File: src/rtl/cpu_types_pkg.sv
// cpu_types_pkg: shared pipeline types for the hazard unit slice.
//   regbits_t      - 5-bit architectural register index
//   hazard_state_t - hazard unit FSM state (RUN, DWAIT, HALTED)
//   load_use_hit() - detects a load in ID/EX feeding an instruction in IF/ID
package cpu_types_pkg;

    typedef logic [4:0] regbits_t;

    typedef enum logic [1:0] {
        RUN    = 2'd0,
        DWAIT  = 2'd1,
        HALTED = 2'd2
    } hazard_state_t;

    // Register 0 is hardwired to zero, so a load targeting it never creates
    // a real dependency and must not stall.
    function automatic logic load_use_hit(
        input logic     ex_dren,
        input regbits_t ex_wsel,
        input regbits_t id_rs,
        input regbits_t id_rt
    );
        return ex_dren && (ex_wsel != '0) &&
               ((ex_wsel == id_rs) || (ex_wsel == id_rt));
    endfunction

endpackage

File: src/rtl/hazard_unit_if.sv
// hazard_unit_if: bundle between the pipeline datapath and the hazard unit.
//   Pipeline -> hazard unit : ihit, dhit, mem_dREN, mem_dWEN, ex_dREN,
//                             ex_wsel, id_rs, id_rt, branch_taken, jump_id,
//                             halt_wb
//   Hazard unit -> pipeline : pc_en, ifid_en, idex_en, exmem_en, memwb_en,
//                             ifid_flush, idex_flush, exmem_flush,
//                             memwb_flush, halted
// master = pipeline side, slave = hazard unit side.
interface hazard_unit_if;
    import cpu_types_pkg::*;

    logic     ihit;
    logic     dhit;
    logic     mem_dREN;
    logic     mem_dWEN;
    logic     ex_dREN;
    regbits_t ex_wsel;
    regbits_t id_rs;
    regbits_t id_rt;
    logic     branch_taken;
    logic     jump_id;
    logic     halt_wb;

    logic     pc_en;
    logic     ifid_en;
    logic     idex_en;
    logic     exmem_en;
    logic     memwb_en;
    logic     ifid_flush;
    logic     idex_flush;
    logic     exmem_flush;
    logic     memwb_flush;
    logic     halted;

    modport master (
        output ihit, dhit, mem_dREN, mem_dWEN, ex_dREN, ex_wsel, id_rs, id_rt,
               branch_taken, jump_id, halt_wb,
        input  pc_en, ifid_en, idex_en, exmem_en, memwb_en,
               ifid_flush, idex_flush, exmem_flush, memwb_flush, halted
    );

    modport slave (
        input  ihit, dhit, mem_dREN, mem_dWEN, ex_dREN, ex_wsel, id_rs, id_rt,
               branch_taken, jump_id, halt_wb,
        output pc_en, ifid_en, idex_en, exmem_en, memwb_en,
               ifid_flush, idex_flush, exmem_flush, memwb_flush, halted
    );

endinterface

File: src/rtl/hazard_unit_sat_counter.sv
// sat_counter: saturating up-counter used for the hazard performance counters.
//   CLK   - clock, rising edge
//   RST   - synchronous active-high clear
//   inc   - count enable for this cycle
//   count - current value; sticks at all-ones instead of wrapping
module sat_counter #(
    parameter int unsigned WIDTH = 16
) (
    input  logic             CLK,
    input  logic             RST,
    input  logic             inc,
    output logic [WIDTH-1:0] count
);

    logic [WIDTH-1:0] count_q;

    always_ff @(posedge CLK) begin
        if (RST) begin
            count_q <= '0;
        end else if (inc && (count_q != '1)) begin
            count_q <= count_q + WIDTH'(1);
        end
    end

    assign count = count_q;

endmodule

File: src/rtl/hazard_unit.sv
// hazard_unit: pipeline stall/flush controller for a 5-stage CPU.
//   CLK, RST            - clock and synchronous active-high reset
//   hif (slave)         - hazard inputs from the datapath, stage enables,
//                         bubble requests and sticky halted flag back
//   stall_cnt           - saturating count of cycles with pc_en low (not halted)
//   flush_cnt           - saturating count of cycles with any flush request
// Resolution order: halted, data-memory wait, taken branch, load-use,
// jump in ID, instruction-fetch miss.
module hazard_unit
    import cpu_types_pkg::*;
#(
    parameter int unsigned CNT_W = 16
) (
    input  logic             CLK,
    input  logic             RST,
    hazard_unit_if.slave     hif,
    output logic [CNT_W-1:0] stall_cnt,
    output logic [CNT_W-1:0] flush_cnt
);

    hazard_state_t state_q;
    logic          halted_q;

    logic mem_wait;
    logic ld_use;
    logic pc_en, ifid_en, idex_en, exmem_en, memwb_en;
    logic ifid_flush, idex_flush, exmem_flush, memwb_flush;
    logic stall_inc, flush_inc;

    always_comb begin
        // Once in DWAIT the memory op is still outstanding regardless of how
        // the request strobes look; only dhit releases the wait.
        if (state_q == DWAIT) begin
            mem_wait = ~hif.dhit;
        end else begin
            mem_wait = (hif.mem_dREN | hif.mem_dWEN) & ~hif.dhit;
        end

        ld_use = load_use_hit(hif.ex_dREN, hif.ex_wsel, hif.id_rs, hif.id_rt);

        pc_en       = 1'b1;
        ifid_en     = 1'b1;
        idex_en     = 1'b1;
        exmem_en    = 1'b1;
        memwb_en    = 1'b1;
        ifid_flush  = 1'b0;
        idex_flush  = 1'b0;
        exmem_flush = 1'b0;
        memwb_flush = 1'b0;

        // Reset forces the free-running defaults above.
        if (!RST) begin
            if (state_q == HALTED) begin
                pc_en    = 1'b0;
                ifid_en  = 1'b0;
                idex_en  = 1'b0;
                exmem_en = 1'b0;
                memwb_en = 1'b0;
            end else if (mem_wait) begin
                pc_en       = 1'b0;
                ifid_en     = 1'b0;
                idex_en     = 1'b0;
                exmem_en    = 1'b0;
                memwb_flush = 1'b1;
            end else if (hif.branch_taken) begin
                ifid_flush  = 1'b1;
                idex_flush  = 1'b1;
                exmem_flush = 1'b1;
            end else if (ld_use) begin
                pc_en      = 1'b0;
                ifid_en    = 1'b0;
                idex_flush = 1'b1;
            end else if (hif.jump_id) begin
                ifid_flush = 1'b1;
            end else if (!hif.ihit) begin
                pc_en      = 1'b0;
                ifid_flush = 1'b1;
            end
        end

        stall_inc = ~pc_en & (state_q != HALTED);
        flush_inc = ifid_flush | idex_flush | exmem_flush | memwb_flush;
    end

    always_ff @(posedge CLK) begin
        if (RST) begin
            state_q  <= RUN;
            halted_q <= 1'b0;
        end else begin
            halted_q <= halted_q | hif.halt_wb;
            if (hif.halt_wb) begin
                state_q <= HALTED;
            end else begin
                case (state_q)
                    RUN, DWAIT: state_q <= mem_wait ? DWAIT : RUN;
                    HALTED:     state_q <= HALTED;
                    default:    state_q <= RUN;
                endcase
            end
        end
    end

    assign hif.pc_en       = pc_en;
    assign hif.ifid_en     = ifid_en;
    assign hif.idex_en     = idex_en;
    assign hif.exmem_en    = exmem_en;
    assign hif.memwb_en    = memwb_en;
    assign hif.ifid_flush  = ifid_flush;
    assign hif.idex_flush  = idex_flush;
    assign hif.exmem_flush = exmem_flush;
    assign hif.memwb_flush = memwb_flush;
    assign hif.halted      = halted_q;

    sat_counter #(.WIDTH(CNT_W)) u_stall_cnt (
        .CLK   (CLK),
        .RST   (RST),
        .inc   (stall_inc),
        .count (stall_cnt)
    );

    sat_counter #(.WIDTH(CNT_W)) u_flush_cnt (
        .CLK   (CLK),
        .RST   (RST),
        .inc   (flush_inc),
        .count (flush_cnt)
    );

endmodule
File: src/flat_wrapper.sv
// flat-port wrapper written by rule: the top's interface ports become plain ports
module hazard_unit_flat import cpu_types_pkg::*;
#(
    parameter int unsigned CNT_W = 16
)
  (CLK, RST, stall_cnt, flush_cnt, hif_ihit, hif_dhit, hif_mem_dREN, hif_mem_dWEN, hif_ex_dREN, hif_ex_wsel, hif_id_rs, hif_id_rt, hif_branch_taken, hif_jump_id, hif_halt_wb, hif_pc_en, hif_ifid_en, hif_idex_en, hif_exmem_en, hif_memwb_en, hif_ifid_flush, hif_idex_flush, hif_exmem_flush, hif_memwb_flush, hif_halted);
  hazard_unit_if hif_i ();
  input  logic CLK;
  input  logic RST;
  output logic [CNT_W-1:0] stall_cnt;
  output logic [CNT_W-1:0] flush_cnt;
  input wire logic [$bits(hif_i.ihit)-1:0] hif_ihit;
  input wire logic [$bits(hif_i.dhit)-1:0] hif_dhit;
  input wire logic [$bits(hif_i.mem_dREN)-1:0] hif_mem_dREN;
  input wire logic [$bits(hif_i.mem_dWEN)-1:0] hif_mem_dWEN;
  input wire logic [$bits(hif_i.ex_dREN)-1:0] hif_ex_dREN;
  input wire logic [$bits(hif_i.ex_wsel)-1:0] hif_ex_wsel;
  input wire logic [$bits(hif_i.id_rs)-1:0] hif_id_rs;
  input wire logic [$bits(hif_i.id_rt)-1:0] hif_id_rt;
  input wire logic [$bits(hif_i.branch_taken)-1:0] hif_branch_taken;
  input wire logic [$bits(hif_i.jump_id)-1:0] hif_jump_id;
  input wire logic [$bits(hif_i.halt_wb)-1:0] hif_halt_wb;
  output wire logic [$bits(hif_i.pc_en)-1:0] hif_pc_en;
  output wire logic [$bits(hif_i.ifid_en)-1:0] hif_ifid_en;
  output wire logic [$bits(hif_i.idex_en)-1:0] hif_idex_en;
  output wire logic [$bits(hif_i.exmem_en)-1:0] hif_exmem_en;
  output wire logic [$bits(hif_i.memwb_en)-1:0] hif_memwb_en;
  output wire logic [$bits(hif_i.ifid_flush)-1:0] hif_ifid_flush;
  output wire logic [$bits(hif_i.idex_flush)-1:0] hif_idex_flush;
  output wire logic [$bits(hif_i.exmem_flush)-1:0] hif_exmem_flush;
  output wire logic [$bits(hif_i.memwb_flush)-1:0] hif_memwb_flush;
  output wire logic [$bits(hif_i.halted)-1:0] hif_halted;
  assign hif_i.ihit = hif_ihit;
  assign hif_i.dhit = hif_dhit;
  assign hif_i.mem_dREN = hif_mem_dREN;
  assign hif_i.mem_dWEN = hif_mem_dWEN;
  assign hif_i.ex_dREN = hif_ex_dREN;
  assign hif_i.ex_wsel = hif_ex_wsel;
  assign hif_i.id_rs = hif_id_rs;
  assign hif_i.id_rt = hif_id_rt;
  assign hif_i.branch_taken = hif_branch_taken;
  assign hif_i.jump_id = hif_jump_id;
  assign hif_i.halt_wb = hif_halt_wb;
  assign hif_pc_en = hif_i.pc_en;
  assign hif_ifid_en = hif_i.ifid_en;
  assign hif_idex_en = hif_i.idex_en;
  assign hif_exmem_en = hif_i.exmem_en;
  assign hif_memwb_en = hif_i.memwb_en;
  assign hif_ifid_flush = hif_i.ifid_flush;
  assign hif_idex_flush = hif_i.idex_flush;
  assign hif_exmem_flush = hif_i.exmem_flush;
  assign hif_memwb_flush = hif_i.memwb_flush;
  assign hif_halted = hif_i.halted;
  hazard_unit #(.CNT_W(CNT_W)) u_core (.CLK(CLK), .RST(RST), .hif(hif_i), .stall_cnt(stall_cnt), .flush_cnt(flush_cnt));
endmodule
File: config.mk
export PLATFORM = asap7
export DESIGN_NAME = hazard_unit_flat
export DESIGN_NICKNAME = d
export VERILOG_FILES = /design/src/rtl/cpu_types_pkg.sv /design/src/rtl/hazard_unit_if.sv /design/src/rtl/hazard_unit_sat_counter.sv /design/src/rtl/hazard_unit.sv /design/src/flat_wrapper.sv
export SDC_FILE = /design/constraint.sdc
export NUM_CORES = 1
export LEC_CHECK = 0
export ABC_AREA = 0
export BUFFER_PORTS_ARGS = -buffer_cell BUFx4_ASAP7_75t_R
export CAP_MARGIN = 20
export CORE_MARGIN = 1.5
export CORE_UTILIZATION = 58
export CORNER = BC
export DETAILED_ROUTE_END_ITERATION = 7
export PLACE_DENSITY = 0.87
export SYNTH_ARGS = -nofsm -noshare
export SYNTH_HDL_FRONTEND = slang
export SYNTH_SLANG_ARGS = --single-unit
File: constraint.sdc
# times in ps, capacitances in fF
create_clock -name CLK -period 350 [get_ports CLK]
set_input_delay 70 -clock CLK [delete_from_list [all_inputs] [get_ports CLK]]
set_output_delay 70 -clock CLK [all_outputs]
set_load 0.5 [all_outputs]
After elaboration in Yosys (flattened, before gate mapping)
Index checks and enable logic that the tools add are counted.

word-level totals
  memory bits (writable) = 0
  memory bits (read-only) = 0
  input port bits = 25
  flip-flop bits (word level) = 35
  output and inout port bits = 42
  memories = 0
  bits in latches = 0

cells by class
  muxes and demuxes = 40
  reduce and logical (&&, ||, !) cells = 9
  div/mod/pow operators = 0
  multiply operators = 0
  bitwise operators = 9
  order comparisons = 0
  add/subtract/negate cells = 2
  shift-type cells = 0
  equality and inequality tests = 7

operators with widths
  kind                                                             number
  1-bit 2-to-1 mux                                                 38
  16-bit by 1-bit adder with 16-bit output, second input constant  2
  16-bit != test, second input constant                            2
  5-bit == test                                                    2
  1-bit bitwise OR                                                 5
  5-bit nonzero test                                               1
  1-bit logical AND                                                4
  2-bit case mux with 2 select lines                               1
  2-bit OR reduction                                               2
  1-bit bitwise AND                                                2
  2-bit by 1-bit == test with 1-bit output, second input constant  1
  2-bit == test, second input constant                             1
  2-bit zero test                                                  1
  2-bit 2-to-1 mux                                                 1
  2-bit != test, second input constant                             1
  1-bit inverter                                                   2
  1-bit logical OR                                                 1

Logic depth before layout (Yosys ltp)
Gate-level depths: netlist of the first run.

  depth in word-level cells = 12
  mapped depth = 9
  gate-level depth less buffers = 6

Cells and area by module
A second synthesis of the first run with hierarchy kept.

second synthesis, totals
  cells, all modules = 241
  area, all modules = 31.682 µm²

modules (own cells, without submodules)
  module       cells an instance  area each (µm²)  times used
  sat_counter  95                 12.787           2
  hazard_unit  51                 6.109            1

Worst setup path before layout of the first run
No wires, ideal clock.

  kind = in2out
  start = input hif_id_rt[1]
  end = output hif_pc_en
  data arrival time = 206.3 ps
  stages on the path = 6
  data required time = 280.0 ps
  slack = 73.7 ps
  path through = XOR2x2 -> OR5x1 -> AO21x2 -> OA211x2 -> BUFx6f -> BUFx3

on the way
  word-level cells in the longest chain between the ends = 8

RTL lines
  item               line                 RTL
  from (decl)        flat_wrapper.sv:19   input wire logic [$bits(hif_i.id_rt)-1:0] hif_id_rt;
  5-bit == test      cpu_types_pkg.sv:24  ((ex_wsel == id_rs) || (ex_wsel == id_rt));
  1-bit logical OR   cpu_types_pkg.sv:24
  1-bit logical AND  cpu_types_pkg.sv:23  return ex_dren && (ex_wsel != '0) &&
  1-bit 2-to-1 mux   hazard_unit.sv:69    end else if (ld_use) begin
  1-bit 2-to-1 mux   hazard_unit.sv:65    end else if (hif.branch_taken) begin
  1-bit 2-to-1 mux   hazard_unit.sv:59    end else if (mem_wait) begin
  1-bit 2-to-1 mux   hazard_unit.sv:53    if (state_q == HALTED) begin
  1-bit 2-to-1 mux   hazard_unit.sv:52    if (!RST) begin
  to (decl)          flat_wrapper.sv:23   output wire logic [$bits(hif_i.pc_en)-1:0] hif_pc_en;

Every way passes these cells.

Final worst setup path of the first run
  start = input hif_ex_wsel[1]
  end = output hif_pc_en

on the way
  word-level cells in the longest chain between the ends = 8

RTL lines
  item                                                   line                                      RTL
  from (decl)                                            flat_wrapper.sv:17                        input wire logic [$bits(hif_i.ex_wsel)-1:0] hif_ex_wsel;
  5-bit == test or 5-bit nonzero test (tied branches)    cpu_types_pkg.sv:24, cpu_types_pkg.sv:23
  1-bit logical OR or 1-bit logical AND (tied branches)  cpu_types_pkg.sv:24, cpu_types_pkg.sv:23
  1-bit logical AND (*)                                  cpu_types_pkg.sv:23
  1-bit 2-to-1 mux (*)                                   hazard_unit.sv:69
  1-bit 2-to-1 mux (*)                                   hazard_unit.sv:65
  1-bit 2-to-1 mux (*)                                   hazard_unit.sv:59
  1-bit 2-to-1 mux (*)                                   hazard_unit.sv:53
  1-bit 2-to-1 mux (*)                                   hazard_unit.sv:52

Mark *: on every way between the ends. The rest lies on a longest branch, timed or not.

==> flow_metrics.tcl, run 1 <==
set metrics [dict create \
    max-slew-margin-rel_pct 59.9 \
    setup_slack_ps 46.2 \
    synthFlopType "DFFHQNx1" \
    htreeDepth 2 \
    final_cells 361 \
    p_leak_nw 25.4 \
    numCtsBuffers 5 \
    clk_latency_ps 37 \
    synth.largest_area_cell "DFFHQNx1" \
    skew_ps 2.86 \
    area_growth_syn_to_layout_pct 24.5 \
    cts_setup_buffers 0 \
    coreArea_um2 51.6 \
    vias_per_cell 6.91 \
    yosysTopAreaCellShare_pct 32.5 \
    clk_pin_slew_ps 22 \
    dp_cells 355 \
    syn_area_um2 31.4 \
    layout-drive-gt1-share_pct 45.3 \
    rsz0062_at_grt "no" \
    ant_nets 0 \
    m2_length_um 224 \
    cts_resized 0 \
    die_height_um 10.4 \
    worstSetupStartpointType "input pin" \
    cts.path.max_buffers 2 \
    row_count 26 \
    synth_common_cells "42 x INVx1, 35 x DFFHQNx1, 20 x OA211x2" \
    tns_ps 0 \
    async_reset_ff_share_pct 0 \
    yosysWarnings 1 \
    avgSynthCellArea_um2 0.127 \
    grt_max_degree 28 \
    critPathKind "in -> out" \
    synthCells 247 \
    syn_nets 272 \
    grt_use_total_pct 7.27 \
    port_buffers 66 \
    status "finished, final reports clean" \
    cts_root_buf "BUFx2" \
    synth_area_leaders "DFFHQNx1 32%, OA211x2 7.4%, OAI21x1 6.7%, INVx1 5.8%, XOR2x2 5.1%" \
    max_freq_mhz 3290 \
    postCtsHoldBufs 0 \
    min_period_ps 304 \
    grt_pass1_wl_um 1040 \
    slowest_delay_ps 37 \
    firstDrtPassIters 4 \
    routedWlPerCell_um 1.78 \
    crit_required_ps 280 \
    start_util_pct 60.9 \
    die_x_um 10.4 \
    cts_tree "built" \
    wl_m3_um 301 \
    crit_slowest_cell "OR5x1" \
    power_w 0.000284 \
    final_nets 335 \
    worstPathCellList "BUFx4 -> XOR2x2 -> OR5x1 -> AO21x2 -> OA211x2 -> BUFx4" \
    arrival_ps 234 \
    fin_crit_sh_pct 86.8 \
    clock-sinks 35 \
    end_kind "primary output" \
    hold_class "reg -> reg" \
    gr-total-overflow 0 \
    n_antenna_cell 0 \
    hold_viol_final 0 \
    pre_cts_ws_ps 47.3 \
    drtIter0Drc 54 \
    wl_um 641 \
    peakVddDrop_mv 1.91 \
    yosysUniqueCellTypes 34 \
    grt_pass1_vias 2318 \
    power.density_nw_per_um2 7260 \
    max-cap-violations 0 \
    maxSlewViolCount 0 \
    place_hpwl_um 511 \
    cp_max_fo 11 \
    ys_seq_elements 35 \
    synth_most_common_cell "INVx1" \
    gp_congestion 0.559 \
    synth_seq_area_share_pct 32.5 \
    path_common_cell "BUFx4" \
    highest_layer "M5" \
    dr_total_vias 2494 \
    m4WireLength_um 94 \
    setup_viol 0 \
    dieArea_um2 107 \
    worst_pin_slew_ps 128 \
    remaining_drc_errors 0 \
    io_pins 67 \
]
cells in the final DEF, fill, tap and decap left out, types with 4 or more instances in the layout:
master    instances
OR5x1            11
OR4x1            11
XOR2x2           10
NOR2x1            9
OR2x2             4
NAND2x1           5
INVx1            42
AOI211x1          4
OA21x2            8
AOI21x1           6
OR3x1            13
DFFHQNx1         35
OA211x2          20
BUFx4            66
BUFx2             6
AND3x1            5
AO21x1            8
OAI21x1          18
worst max-delay path, delay by kind of cell:
family | cells | cell delay, ps
AND/OR/NAND/NOR | 1 | 37
XOR/XNOR | 1 | 19
AO/OA/AOI/OAI | 2 | 61
buffers and inverters | 2 | 44
power breakdown:
part	total, W	internal [W]	switching (W)
clock	0.0000698	0.0000230	0.0000468
combinational	0.0000590	0.0000310	0.0000280
sequential	0.000155	0.000152	0.00000303
total	0.000284	0.000206	0.0000778
cell families (layout without fill, tap and decap cells):
family | after synthesis | count (layout) | share of synthesized area (%)
compound gates | 70 | 70 | 27.3
xor+xnor | 10 | 10 | 5.10
buf+inv | 56 | 118 | 10.0
flops | 35 | 35 | 32.5
simple gates | 76 | 76 | 25.1
layer usage:
metal | up-vias | global-route usage [%]
M7 | - | 0
M6 | 0 | 0
M5 | 0 | 2.29
M4 | 34 | 4.77
M3 | 175 | 14.0
M2 | 1287 | 14.5
M1 | 998 | -
cell type report:
cell class	count	area, um2
Inverter	43	1.90
Clock buffer	6	0.437
Sequential cell	35	10.2
Multi-Input combinational cell	156	18.1
Fill cell	271	12.4
Timing Repair Buffer	69	7.00
Tap cell	52	1.52
final timing paths:
path | start | depth (start not counted) | slack, ps | end
worst max-delay path | hif_ex_wsel[1] | 6 | 46 | hif_pc_en
worst min-delay path | u_core.u_stall_cnt.count[15]$_SDFFE_PP0P_ | 1 | 37 | u_core.u_stall_cnt.count[15]$_SDFFE_PP0P_
worst max register to register | u_core.u_stall_cnt.count[1]$_SDFFE_PP0P_ | 6 | 96 | u_core.u_stall_cnt.count[3]$_SDFFE_PP0P_
worst min register to register | u_core.u_stall_cnt.count[15]$_SDFFE_PP0P_ | 1 | 37 | u_core.u_stall_cnt.count[15]$_SDFFE_PP0P_
stage by stage:
step | util, % | instance area [um2] | hold slack (ps)
after floorplan | - | 31.4 | 35.9
after detailed placement | 75.0 | 38.7 | 37.2
after global placement | 75.0 | 38.7 | 37.0
after CTS | 75.9 | 39.1 | 37.5
after global routing | 75.9 | 39.1 | 38.9
final | 75.9 | 39.1 | 37.4
registers in the layout (all words and copies together), names as in the netlist:
| signal | flops |
|---|---|
| u_core.u_stall_cnt.count | 16 |
| u_core.state_q | 2 |
| u_core.hif.halted | 1 |
| u_core.u_flush_cnt.count | 16 |
(Power assumes the default switching activity.)
==> run 2: changes to the inputs <==
==> constraint.sdc (replaced) <==
# times in ps, capacitances in fF
create_clock -name CLK -period 355 [get_ports CLK]
set_input_delay 71 -clock CLK [delete_from_list [all_inputs] [get_ports CLK]]
set_output_delay 71 -clock CLK [all_outputs]
set_load 0.5 [all_outputs]
==> run 2 against run 1 <==
  * Non-clock buffer count stayed put
  * Power is 1.5% lower
  * Critical path depth stayed put
  * Wire length is 0.78% higher
  * Clock power is 2% lower
  * Hold slack better by 0.27 ps
  * Largest cell class unchanged
  * Combinational power is 1% lower
  * Critical endpoint unchanged
  * Die area stayed put
  * Count of clock-buffer cells in the layout stayed put
  * First-iteration DRC count is 7.4% lower
==> flow_metrics.tcl, run 2 (synthesis results as in run 1) <==
set metrics [dict create \
    dr_total_vias 2448 \
    die_height_um 10.4 \
    io_pins 67 \
    tns_ps 0 \
    firstDrtPassIters 4 \
    reg2reg_depth 6 \
    maxSlewViolCount 0 \
    gp_congestion 0.558 \
    area_growth_syn_to_layout_pct 24.5 \
    min_period_ps 306 \
    dieArea_um2 107 \
    grt_pass1_vias 2307 \
    final_cell_mix "66 x BUFx4, 42 x INVx1, 35 x DFFHQNx1" \
    fin_crit_sh_pct 86.2 \
    cts_setup_buffers 0 \
    m4WireLength_um 91 \
    cts_tree "built" \
    rrSetupSlack_ps 102 \
    max-slew-margin-rel_pct 61.3 \
    grt_pass1_wl_um 1070 \
    multi_input_area_um2 18.1 \
    final_common_cell "BUFx4" \
    critPathKind "in -> out" \
    post-route-util_pct 75.9 \
    arrival_ps 235 \
    port_buffers 66 \
    worst_pin_slew_ps 124 \
    status "finished, final reports clean" \
    p_leak_nw 25.4 \
    grt_max_degree 28 \
    vias_per_cell 6.78 \
    crit_required_ps 284 \
    clock-sinks 35 \
    max_freq_mhz 3270 \
    final_cells 361 \
    reg2reg_from "u_core.u_stall_cnt.count[0]$_SDFFE_PP0P_" \
    setup_viol 0 \
    grt_use_m2_pct 15.6 \
    place_hpwl_um 515 \
    numCtsBuffers 5 \
    worstHoldStart "u_core.u_stall_cnt.count[15]$_SDFFE_PP0P_" \
    placed_area_um2 38.7 \
    routedWlPerCell_um 1.79 \
    nFillCells 284 \
    use_m4_pct 4.84 \
    final_nets 335 \
    r2r-end "u_core.u_stall_cnt.count[11]$_SDFFE_PP0P_" \
    hold_viol_final 0 \
    min_path_cells 1 \
    wl_um 646 \
    remaining_drc_errors 0 \
    grt_use_total_pct 7.46 \
    busiest_layer "M2" \
    clk_latency_ps 37 \
    dp_cells 355 \
    hold_class "reg -> reg" \
    cp_max_fo 11 \
    gr-total-overflow 0 \
    grt.m3_usage_pct 13.9 \
    postCtsHoldBufs 0 \
    htreeDepth 2 \
    end_kind "primary output" \
    row_count 26 \
    coreArea_um2 51.6 \
    cts.path.max_buffers 2 \
    drtIter0Drc 50 \
    cts_resized 0 \
    rsz0062_at_grt "no" \
    layout-drive-gt1-share_pct 45.3 \
    start_util_pct 60.9 \
    n_antenna_cell 0 \
    peakVddDrop_mv 1.91 \
    power.density_nw_per_um2 7160 \
    die_x_um 10.4 \
    register_area_um2 10.2 \
    wl_m3_um 304 \
    m2_length_um 233 \
    ant_nets 0 \
    cts_root_buf "BUFx2" \
    postLayoutCellArea_um2 39.1 \
    worstSetupStartpointType "input pin" \
    hold_end "u_core.u_stall_cnt.count[15]$_SDFFE_PP0P_" \
    skew_ps 2.87 \
    clk_pin_slew_ps 22 \
    max-cap-violations 0 \
]
## run 2: report_power, final
part | switching, W | internal [W] | total (W)
combinational | 0.0000276 | 0.0000306 | 0.0000582
sequential | 0.00000296 | 0.000150 | 0.000153
clock | 0.0000460 | 0.0000227 | 0.0000687
total | 0.0000765 | 0.000203 | 0.000280
## run 2: worst max path at each step
stage                         startpoint        end  slack [ps]  depth (start not counted)
after floorplan             hif_id_rt[1]  hif_pc_en          77                          6
after global placement    hif_ex_wsel[1]  hif_pc_en          51                          6
after detailed placement  hif_ex_wsel[1]  hif_pc_en          50                          6
after CTS                 hif_ex_wsel[1]  hif_pc_en          50                          6
after global routing      hif_ex_wsel[1]  hif_pc_en          46                          6
final                     hif_ex_wsel[1]  hif_pc_en          49                          6
## run 2: critical path, cell delays in order
cell and delay [ps]:
BUFx4 17, XOR2x2 19, OR5x1 37, AO21x2 24
OA211x2 37, BUFx4 27
## run 2: layer usage
| metal | vias up | part of all wire, % |
|---|---|---|
| M4 | 28 | 14 |
| M3 | 144 | 47 |
| M6 | 0 | 0 |
| M7 | - | 0 |
| M1 | 997 | - |
| M2 | 1279 | 36 |
| M5 | 0 | 2.6 |
## run 2: metrics by stage
stage	setup slack (ps)	total power, W	hold WS [ps]
4_1_cts	49.9	0.000280	37.5
5_1_grt	45.9	0.000288	39.0
3_5_place_dp	50.0	0.000217	37.2
3_3_place_gp	51.3	0.000217	37.0
2_1_floorplan	76.7	0.000198	35.9
6_report	49.1	0.000280	37.7
## run 2: final cells by class
class	instances	share of cell area [%]
multi-input combinational	156	46.2
sequential	35	26.1
timing repair buffer	69	17.9
inverter	43	4.85
tap	52	3.88
clock buffer	6	1.12
==> run 3: changes to the inputs <==
==> constraint.sdc (replaced) <==
# times in ps, capacitances in fF
create_clock -name CLK -period 390 [get_ports CLK]
set_input_delay 78 -clock CLK [delete_from_list [all_inputs] [get_ports CLK]]
set_output_delay 78 -clock CLK [all_outputs]
set_load 0.5 [all_outputs]
==> run 3 against run 2 <==
  * Die area unchanged
  * Sequential power is 9% lower
  * Combinational power shrank 10%
  * Clock skew up 1.1 ps
  * Via count up 2.4%
  * Setup slack improved by 9.6 ps
  * Non-clock buffer count shrank 1
  * Sequential share of layout area fell by 0.097 points
  * Sequential cell count is the same
  * Wire length is 1.5% higher
  * Clock power is 14% higher
==> flow_metrics.tcl, run 3 (synthesis results as in run 1) <==
set metrics [dict create \
    status "finished, final reports clean" \
    cts_resized 0 \
    max_freq_mhz 3020 \
    critPathKind "in -> out" \
    numCtsBuffers 5 \
    cp.buffers_inverters 2 \
    firstDrtPassIters 4 \
    routedWlPerCell_um 1.81 \
    final_common_cell "BUFx4" \
    hold_viol_final 0 \
    max-slew-margin-rel_pct 59.5 \
    skew_ps 3.95 \
    cts_root_buf "BUFx2" \
    maxSlewViolCount 0 \
    p_comb_share_pct 19.3 \
    max-cap-violations 0 \
    cp_max_fo 18 \
    grt_pass1_wl_um 1080 \
    pwr-share-seq_pct 51.6 \
    area_growth_syn_to_layout_pct 25.0 \
    row_count 26 \
    ant_nets 0 \
    peakVddDrop_mv 2.01 \
    final_nets 334 \
    cts_setup_buffers 0 \
    start_util_pct 60.9 \
    cts_tree "built" \
    worstPathCellList "BUFx4 -> XOR2x2 -> OR5x1 -> AO21x2 -> OA211x2 -> BUFx4" \
    arrival_ps 253 \
    end_kind "primary output" \
    nFillCells 275 \
    crit_required_ps 312 \
    gr-total-overflow 0 \
    dp_cells 354 \
    hold_class "reg -> reg" \
    tns_ps 0 \
    min_period_ps 331 \
    grt_use_total_pct 7.54 \
    worst_pin_slew_ps 130 \
    clockPowerShare_pct 29.1 \
    layout-drive-gt1-share_pct 45.5 \
    htreeDepth 2 \
    die_x_um 10.4 \
    vias_per_cell 6.92 \
    slowest_delay_ps 45 \
    intPower_w 0.000197 \
    n_antenna_cell 0 \
    clk_pin_slew_ps 25 \
    dr_total_vias 2506 \
    gp_congestion 0.551 \
    clk_latency_ps 39 \
    place_hpwl_um 524 \
    path_common_cell "BUFx4" \
    final_cells 362 \
    die_height_um 10.4 \
    postCtsHoldBufs 0 \
    p_leak_nw 25.5 \
    worstSetupStartpointType "input pin" \
    port_buffers 66 \
    rsz0062_at_grt "no" \
    crit_slowest_cell "OA211x2" \
    cts.path.max_buffers 2 \
    remaining_drc_errors 0 \
    setup_viol 0 \
    final_cell_mix "66 x BUFx4, 42 x INVx1, 35 x DFFHQNx1" \
    clock-sinks 35 \
    cp_top_family "compound AO/OA/AOI/OAI gates" \
    coreArea_um2 51.6 \
    grt_max_degree 28 \
    holdWs_ps 37.8 \
    post-route-util_pct 76.2 \
    power.density_nw_per_um2 6880 \
    grt_pass1_vias 2311 \
    io_pins 67 \
    net-switching-power_w 0.0000734 \
    fin_crit_sh_pct 84.9 \
    sw_frac_of_total_pct 27.2 \
    power_w 0.000270 \
    drtIter0Drc 41 \
    dieArea_um2 107 \
    wl_um 656 \
]
run 3: area by class of cell:
cell class | instances | area [um2] | area share [%]
flip-flops and latches | 35 | 10.2 | 26.0
inverters | 43 | 1.90 | 4.83
multi-input cells | 156 | 18.1 | 46.0
clock buffers | 8 | 0.671 | 1.71
well taps | 52 | 1.52 | 3.86
repair buffers | 68 | 6.91 | 17.6
run 3: worst paths after layout:
check	from	endpoint	slack (ps)	cells past startpoint
worst max register to register	u_core.u_stall_cnt.count[0]$_SDFFE_PP0P_	u_core.u_stall_cnt.count[13]$_SDFFE_PP0P_	135	6
worst max-delay path	hif_ex_wsel[1]	hif_pc_en	59	6
worst min-delay path	u_core.u_stall_cnt.count[15]$_SDFFE_PP0P_	u_core.u_stall_cnt.count[15]$_SDFFE_PP0P_	38	1
worst min register to register	u_core.u_stall_cnt.count[15]$_SDFFE_PP0P_	u_core.u_stall_cnt.count[15]$_SDFFE_PP0P_	38	1
run 3: metrics by stage:
| stage | area (um2) | setup slack (ps) |
|---|---|---|
| finish | 39.3 | 58.7 |
| global route | 39.3 | 55.4 |
| CTS | 39.3 | 60.0 |
| detailed placement | 38.6 | 60.0 |
| global placement | 38.6 | 60.9 |
| floorplan | 31.4 | 97.7 |
run 3: worst reg2reg max path, stage by stage, from the launching register on:
cell	delay, ps
DFFHQNx1	57
OR5x1	30
OR5x1	41
NOR3x2	36
OR5x1	44
OR4x1	30
NAND2x1	9
run 3: power by group through the flow:
stage | Clock (W) | Combinational [W] | Sequential (W)
2_1_floorplan | 0 | 0.0000353 | 0.000145
3_3_place_gp | 0 | 0.0000518 | 0.000145
3_5_place_dp | 0 | 0.0000523 | 0.000145
4_1_cts | 0.0000792 | 0.0000524 | 0.000139
5_1_grt | 0.0000842 | 0.0000544 | 0.000140
6_report | 0.0000786 | 0.0000522 | 0.000139
run 3: routing by layer:
layer  wire length, um  GRT usage (%)  vias up
M1                   -              -      997
M2                 228           15.1     1326
M3                 312           14.2      153
M4                  93           5.06       30
M5                  22           2.60        0
M6                   0              0        0
M7                   0              0        -
